===== config.mk =====
export PLATFORM = asap7
export DESIGN_NAME = instr_fetch
export DESIGN_NICKNAME = d
export VERILOG_FILES = /design/src/rtl/instr_fetch.sv
export SDC_FILE = /design/constraint.sdc
export NUM_CORES = 1
export LEC_CHECK = 0
export BUFFER_PORTS_ARGS = -buffer_cell BUFx2_ASAP7_75t_R
export CAP_MARGIN = 20
export CORE_ASPECT_RATIO = 1.75
export CORE_MARGIN = 1.5
export CORE_UTILIZATION = 40
export CORNER = TC
export CTS_CLUSTER_DIAMETER = 50
export CTS_CLUSTER_SIZE = 24
export DETAILED_ROUTE_END_ITERATION = 6
export PLACE_DENSITY_LB_ADDON = 0.1
export SLEW_MARGIN = 20
export SYNTH_ARGS = -nofsm -noshare
export SYNTH_HDL_FRONTEND = slang
export SYNTH_SLANG_ARGS = --single-unit

===== constraint.sdc =====
# times in ps, capacitances in fF
create_clock -name clk -period 250 [get_ports clk]
set_input_delay 12.5 -clock clk [delete_from_list [all_inputs] [get_ports clk]]
set_output_delay 12.5 -clock clk [all_outputs]
set_load 1 [all_outputs]

===== src/rtl/instr_fetch.sv =====
// Fetch stage of the 19-bit CPU: owns the PC, drives instmem's synchronous read
// port and registers the returned word for decode. Handles stall, branch flush and HALT.
module instr_fetch #(
  parameter int AW = 14,
  parameter int DW = 19,
  parameter logic [AW-1:0] RESET_PC = '0,
  parameter int OPW = 5,
  parameter logic [OPW-1:0] HALT_OP = 5'h1F
) (
  input  logic          clk,
  input  logic          rst,
  input  logic          stall,
  input  logic          branch_taken,
  input  logic [AW-1:0] branch_target,
  output logic [AW-1:0] addIM,
  input  logic [DW-1:0] outIM,
  output logic [DW-1:0] instr,
  output logic [AW-1:0] pc_out,
  output logic          instr_valid,
  output logic          halted
);

  // Handshake: instr/pc_out are meaningful only while instr_valid=1. Decode
  // applies back-pressure with stall; branch_taken is a single-cycle request
  // that is always accepted in RUN and ignored in HALT.
  typedef enum logic {S_RUN = 1'b0, S_HALT = 1'b1} state_e;

  state_e        state_q, state_d;
  logic [AW-1:0] fetch_pc_q, fetch_pc_d;
  logic [AW-1:0] pend_pc_q, pend_pc_d;
  logic          pend_valid_q, pend_valid_d;
  logic [DW-1:0] instr_q, instr_d;
  logic [AW-1:0] pc_out_q, pc_out_d;
  logic          instr_valid_q, instr_valid_d;
  logic          advance;
  logic          is_halt_word;

  assign advance      = (state_q == S_RUN) && !branch_taken && !stall;
  assign is_halt_word = pend_valid_q && (outIM[DW-1:DW-OPW] == HALT_OP);

  always_ff @(posedge clk or posedge rst) begin
    if (rst) begin
      state_q       <= S_RUN;
      fetch_pc_q    <= RESET_PC;
      pend_pc_q     <= '0;
      pend_valid_q  <= 1'b0;
      instr_q       <= '0;
      pc_out_q      <= '0;
      instr_valid_q <= 1'b0;
    end else begin
      state_q       <= state_d;
      fetch_pc_q    <= fetch_pc_d;
      pend_pc_q     <= pend_pc_d;
      pend_valid_q  <= pend_valid_d;
      instr_q       <= instr_d;
      pc_out_q      <= pc_out_d;
      instr_valid_q <= instr_valid_d;
    end
  end

  always_comb begin
    state_d = state_q;
    if (advance && is_halt_word) state_d = S_HALT;
  end

  always_comb begin
    fetch_pc_d    = fetch_pc_q;
    pend_pc_d     = pend_pc_q;
    pend_valid_d  = pend_valid_q;
    instr_d       = instr_q;
    pc_out_d      = pc_out_q;
    instr_valid_d = instr_valid_q;
    case (state_q)
      S_RUN: begin
        if (branch_taken) begin
          // Flush both the in-flight read and the presented instruction.
          fetch_pc_d    = branch_target;
          pend_valid_d  = 1'b0;
          instr_valid_d = 1'b0;
        end else if (!stall) begin
          fetch_pc_d    = fetch_pc_q + 1'b1;
          pend_pc_d     = fetch_pc_q;
          pend_valid_d  = 1'b1;
          instr_d       = outIM;
          pc_out_d      = pend_pc_q;
          instr_valid_d = pend_valid_q;
        end
      end
      S_HALT: begin
        pend_valid_d  = 1'b0;
        instr_valid_d = 1'b0;
      end
      default: ;
    endcase
  end

  // During a stall the in-flight address is re-issued so outIM stays put.
  assign addIM       = ((state_q == S_RUN) && stall && !branch_taken) ? pend_pc_q : fetch_pc_q;
  assign instr       = instr_q;
  assign pc_out      = pc_out_q;
  assign instr_valid = instr_valid_q;
  assign halted      = (state_q == S_HALT);

endmodule


==> results.py, run 1 <==
metrics = {
    "drt": {
        "first_iter_violations": 61,
        "wl_per_cell_um": 1.687,
        "wl_m4_um": 80,
        "ant_nets": 0,
        "m3_length_um": 584,
        "first_pass_iters": 2,
        "drc_errors": 0,
        "vias_per_cell": 5.809,
        "m2Wirelength_um": 401,
        "num_vias": 3805,
        "drt_wl_total_um": 1105,
    },
    "yosys": {
        "synth_top_cell_area_share": 0.4998,
        "async_reset_ff_frac": 1.000,
        "yosys.cell_count.top_type": "DFFASRHQNx1",
        "synth_area_um2": 48.54,
        "syn_area_per_cell_um2": 0.1415,
        "synthFlopType": "DFFASRHQNx1",
        "synth_top_cell_by_area": "DFFASRHQNx1",
        "yosysSeqAreaShare": 0.4998,
        "ys_types": 31,
        "ys_top_cells_by_count": "DFFASRHQNx1, OA21x2, INVx1",
        "syn_inst": 343,
        "yosys_warnings": 1,
        "synth_area_leaders": "DFFASRHQNx1, OA21x2, NAND2x1",
        "yosys_register_bits": 64,
    },
    "sta": {
        "setup_viol_count_final": 14,
        "final-hold-violation-count": 0,
        "period_share": 1.064,
        "slew_violations": 0,
        "relSlewSlack": 0.6623,
        "skew_ps": 3.246,
        "timing.final.ws_setup_ps": -16.07,
        "finalCriticalPeriod_ps": 266.1,
        "tightest_slew_ps": 108.1,
        "timing.fmax_mhz": 3758,
        "rsz0062_at_grt": "true",
    },
    "critical_path": {
        "critPathRequiredTime_ps": 238,
        "cp.buffers_inverters": 3,
        "cp.arrival_ps": 254,
        "crit_slowest_cell": "DFFASRHQNx1",
        "worstSetupStartpoint": "halted$_DFFE_PP0P_",
        "worstSetupPathType": "reg -> out",
        "cp-end-kind": "primary output",
        "path_cells": "BUFx3 > AND3x4 > BUFx6f > NAND2x1 > OA21x2 > BUFx2",
        "critPathLaunchType": "flop",
        "r2r_start": "fetch_pc_q[2]$_DFFE_PP0P_",
        "slowest_delay_ps": 63,
        "cp_max_fo": 11,
        "crit_family": "buffers and inverters",
    },
    "clocking": {
        "clock_latency_ps": 61,
        "clock-root-buffer": "BUFx4",
        "clock_path_buffers": 2,
        "cts_inserted_buffers": 9,
        "cts_tree": "built",
        "cts.sinks": 64,
        "h-tree-depth": 3,
        "clk_pin_slew_ps": 21,
    },
    "final_layout": {
        "regArea_um2": 24.26,
        "final_util": 0.5673,
        "multi_input_area_um2": 20.76,
        "fill_cells": 682,
        "drive_gt1_frac": 0.4736,
        "diodes": 0,
        "area_growth_pct": 38.18,
        "finalNetCount": 582,
    },
    "flow_run": {
        "drv_cap": 0,
    },
    "grt": {
        "gr-total-overflow": 0,
        "grtUsageTotal": 0.06808,
        "grt_pass1_vias": 3518,
        "grt_pass1_wl_um": 1717,
        "grt_max_degree": 43,
    },
    "floorplan": {
        "placementRows": 53,
        "die_h_um": 17.57,
        "core_area_um2": 118.2,
        "die_w_um": 11.33,
        "dieArea_um2": 199.0,
        "ioPinCount": 86,
        "initial_utilization": 0.4105,
    },
    "placement": {
        "gp_congestion": 0.5111,
        "port_buffers": 85,
        "dp_hpwl_um": 819.3,
    },
    "status": {
        "failed_checks": "setup timing",
        "status": "finished, violations left",
    },
    "power": {
        "finalPower_mw": 0.8512,
        "power_leakage_nw": 47.51,
        "power.density_nw_per_um2": 12690,
        "ir_drop_v": 0.003089,
    },
    "hold_path": {
        "worstHoldPathType": "in -> async",
    },
}
==> power by group <==
| group | internal [mW] | switching [mW] | total, mW |
|---|---|---|---|
| clock network | 0.130 | 0.104 | 0.234 |
| registers | 0.320 | 0.0301 | 0.350 |
| logic | 0.143 | 0.124 | 0.267 |
| total | 0.593 | 0.258 | 0.851 |
==> path summary, 6_finish.rpt <==
kind | slack [ps] | end | depth (start not counted)
max | -16 | addIM[1] | 6
min | 3 | instr[1]$_DFFE_PP0P_ | 4
max reg2reg | 6 | fetch_pc_q[11]$_DFFE_PP0P_ | 4
min reg2reg | 67 | pend_pc_q[13]$_DFFE_PP0P_ | 1
max in group asynchronous | 150 | pend_pc_q[1]$_DFFE_PP0P_ | 5
min in group clk | 4 | fetch_pc_q[9]$_DFFE_PP0P_ | 4
==> tightest hold or removal path: stages <==
cell and delay [ps]:
BUFx2 15, BUFx2 17, BUFx2 18, INVx2 38
==> cell usage in the layout (no fill, tap or decap), drive strengths merged <==
cell type  count
AO21          20
AND2          11
AND5           1
TIEHI         64
OR5            2
NOR3           2
NOR2           3
OA211          3
OA21          54
AOI211         1
OR4            6
AOI21         10
OR2           21
AO32           3
NAND2         35
OAI21          3
AND4           5
DFFASRHQN     64
OR3            7
AND3           6
INV           54
AO22          10
OAI22          1
BUF          163
==> flip-flops by register name, summed over array words and instances (netlist names) <==
register / flops
fetch_pc_q: 14
halted: 1
instr: 19
instr_valid: 1
pc_out: 14
pend_pc_q: 14
pend_valid_q: 1
==> timing repair <==
item                                   4_1_cts  5_1_grt
setup buffers                                2        1
cloned                                       2        0
pin swaps                                    0        2
endpoints found under the hold margin       56        1
setup endpoints to repair                   14       14
gates resized for setup                     19       11
hold buffers                                35        1
==> cell families (layout without fill, tap and decap cells) <==
group                  count (synthesis)  in the layout  synth area share
buffers and inverters                 74            217           0.08261
DFF                                   64             64            0.4998
AOI/OAI and AO/OA                    105            105            0.2292
other                                  1             64         0.0009012
and+or+nand+nor                       99             99            0.1874
==> routing by layer <==
metal,track usage,up-vias,share of wire
M6,0,0,0
M4,0.02227,49,0.072
M2,0.1387,2095,0.36
M3,0.1488,193,0.53
M7,0,-,0
M1,-,1468,-
M5,0.02011,0,0.035
==> stage by stage <==
| step | cell area [um2] | instances | setup slack (ps) | TNS, ps | hold WS (ps) |
|---|---|---|---|---|---|
| 2_1_floorplan | 51.29 | 406 | 4.390 | 0 | 33.52 |
| 3_3_place_gp | 61.28 | 599 | 13.89 | 0 | 39.52 |
| 3_5_place_dp | 61.28 | 599 | 10.57 | 0 | 39.91 |
| 4_1_cts | 66.43 | 653 | -17.94 | -218.6 | 1.180 |
| 5_1_grt | 67.07 | 655 | -27.00 | -343.9 | 0.5262 |
| 6_report | 67.07 | 655 | -16.07 | -205.5 | 2.947 |
==> cell type report <==
class / instances / share of cell area
Tie cell: 64 / 0.04174
Clock inverter: 1 / 0.001304
Multi-Input combinational cell: 204 / 0.3096
Sequential cell: 64 / 0.3617
Tap cell: 106 / 0.04609
Clock buffer: 14 / 0.02609
Inverter: 53 / 0.03522
Timing Repair Buffer: 149 / 0.1783
Note: power is estimated with default switching activity, not from simulation.
==> run 2, diff against run 1 <==
ABC_CLOCK_PERIOD_IN_PS = 250   (was not set)
CORE_ASPECT_RATIO = 0.75   (was 1.75)
==> run 2 against run 1 <==
  * The run still ends with setup timing unresolved
  * Routed wire length up 14%
  * Cell area up 3.9%
  * Via count up 7.5%
  * Core utilization up 3.1 points
  * Fmax up 0.15%
  * Worst setup slack better by 0.40 ps
  * Largest cell class unchanged
==> results.py, run 2 (synthesis results as in run 1) <==
metrics = {
    "drt": {
        "vias_per_cell": 6.243,
        "drt_wl_total_um": 1257,
        "ant_nets": 0,
        "drc_errors": 0,
        "num_vias": 4089,
        "wl_per_cell_um": 1.919,
        "first_pass_iters": 2,
        "first_iter_violations": 127,
    },
    "final_layout": {
        "final_common_cell": "BUFx2",
        "largest_register_ff_count": 19,
        "layout_common_cells": "BUFx2, DFFASRHQNx1, TIEHIx1",
        "area_growth_pct": 43.56,
        "finalNetCount": 619,
        "drive_gt1_frac": 0.5247,
        "fin_area_um2": 69.68,
        "diodes": 0,
    },
    "sta": {
        "timing.final.ws_setup_ps": -15.67,
        "slew_violations": 0,
        "tightest_slew_ps": 132.5,
        "final-hold-violation-count": 0,
        "rsz0062_at_grt": "true",
        "relSlewSlack": 0.5858,
        "skew_ps": 4.342,
        "period_share": 1.063,
        "timing.fmax_mhz": 3764,
        "setup_viol_count_final": 47,
        "finalCriticalPeriod_ps": 265.7,
        "setup_tns_ps": -435.5,
    },
    "floorplan": {
        "dieArea_um2": 197.1,
        "placementRows": 34,
        "ioPinCount": 86,
        "die_h_um": 12.54,
        "die_w_um": 15.72,
        "initial_utilization": 0.4166,
        "core_area_um2": 116.5,
    },
    "clocking": {
        "cts_tree": "built",
        "clock-root-buffer": "BUFx4",
        "h-tree-depth": 3,
        "clock_path_buffers": 2,
        "clk_pin_slew_ps": 23,
        "cts.sinks": 64,
        "clock_latency_ps": 64,
        "cts_inserted_buffers": 9,
    },
    "grt": {
        "gr-total-overflow": 0,
        "grt_pass1_vias": 3564,
        "grtUsageTotal": 0.07230,
        "grt_pass1_wl_um": 1783,
        "grt_max_degree": 45,
    },
    "hold_path": {
        "worstHoldPathType": "in -> reg",
        "hold_depth": 4,
    },
    "power": {
        "power_leakage_nw": 52.35,
        "power.density_nw_per_um2": 12280,
        "ir_drop_v": 0.003422,
    },
    "placement": {
        "gp_congestion": 0.5527,
        "place_area_um2": 59.97,
        "dp_hpwl_um": 819.5,
        "port_buffers": 85,
    },
    "critical_path": {
        "cp.arrival_ps": 324,
        "crit_slowest_cell": "DFFASRHQNx1",
        "critPathRequiredTime_ps": 309,
        "rr_worst_depth": 8,
        "path_common_cell": "BUFx3",
        "cp_max_fo": 6,
        "slowest_delay_ps": 65,
        "critPathLaunchType": "flop",
        "cp-end-kind": "flop",
        "path_cells": "BUFx3 > INVx4 > BUFx3 > OR3x2 > BUFx6f > BUFx4f > OR2x2 > OA21x2",
        "worstSetupPathType": "reg -> reg",
    },
    "status": {
        "status": "finished, violations left",
        "failed_checks": "setup timing",
    },
    "flow_run": {
        "drv_cap": 0,
    },
}
-- run 2: critical path, delay by kind of cell, from the launching register on --
family / cells / cell delay, ps
flops: 1 / 65
simple gates: 2 / 75
buf+inv: 5 / 102
compound gates: 1 / 17
-- run 2: through the flow --
step,utilization,hold slack [ps],power (mW),setup WS (ps),std cells
4_1_cts,0.5635,0.02946,0.8368,-14.22,620
2_1_floorplan,-,33.52,0.5210,4.390,406
5_1_grt,0.5981,0.04460,0.8863,-24.74,655
6_report,0.5981,3.692,0.8557,-15.67,655
3_5_place_dp,0.5148,45.12,0.6050,9.673,560
3_3_place_gp,0.5148,45.11,0.6025,12.82,560
-- run 2: layout make-up --
cell class / instances / area [um2]
clock buffers: 10 / 1.123
clock inverters: 6 / 0.5103
fillers: 641 / 46.82
inverters: 53 / 2.377
multi-input cells: 204 / 20.86
flip-flops and latches: 64 / 24.26
well taps: 68 / 1.983
tie cells: 64 / 2.799
repair buffers: 186 / 15.76
-- run 2: worst paths after layout --
check                                    startpoint                   endpoint  slack, ps
setup / recovery                 halted$_DFFE_PP0P_      instr[16]$_DFFE_PP0P_        -16
hold / removal                            outIM[18]      instr[18]$_DFFE_PP0P_          4
setup reg to reg                 halted$_DFFE_PP0P_      instr[16]$_DFFE_PP0P_        -16
hold reg to reg            pend_pc_q[7]$_DFFE_PP0P_   pend_pc_q[7]$_DFFE_PP0P_         64
max in group asynchronous                       rst      pc_out[2]$_DFFE_PP0P_        155
min in group asynchronous                       rst  fetch_pc_q[2]$_DFFE_PP0P_          7
-- run 2: metal layers --
metal / part of all wire / up-vias / track usage / wire length, um
M2: 0.40 / 2220 / 0.1755 / 509
M1: - / 1543 / - / -
M3: 0.44 / 266 / 0.1260 / 559
M7: 0 / - / 0 / 0
M4: 0.10 / 60 / 0.03136 / 128
M6: 0 / 0 / 0 / 0
M5: 0.048 / 0 / 0.02402 / 60
-- run 2: what timing repair did --
item	CTS	global route
setup buffers	3	3
pin swaps	2	4
resized for setup	25	32
hold buffers	39	24
endpoints found under the setup margin	14	64
cloned	2	8
hold endpoints to repair	60	24
-- run 2: power breakdown --
group,total [mW],leakage (nW),internal [mW],switching (mW)
Combinational,0.287,38.6,0.155,0.132
Clock,0.216,1.97,0.0929,0.123
Sequential,0.352,11.8,0.320,0.0325
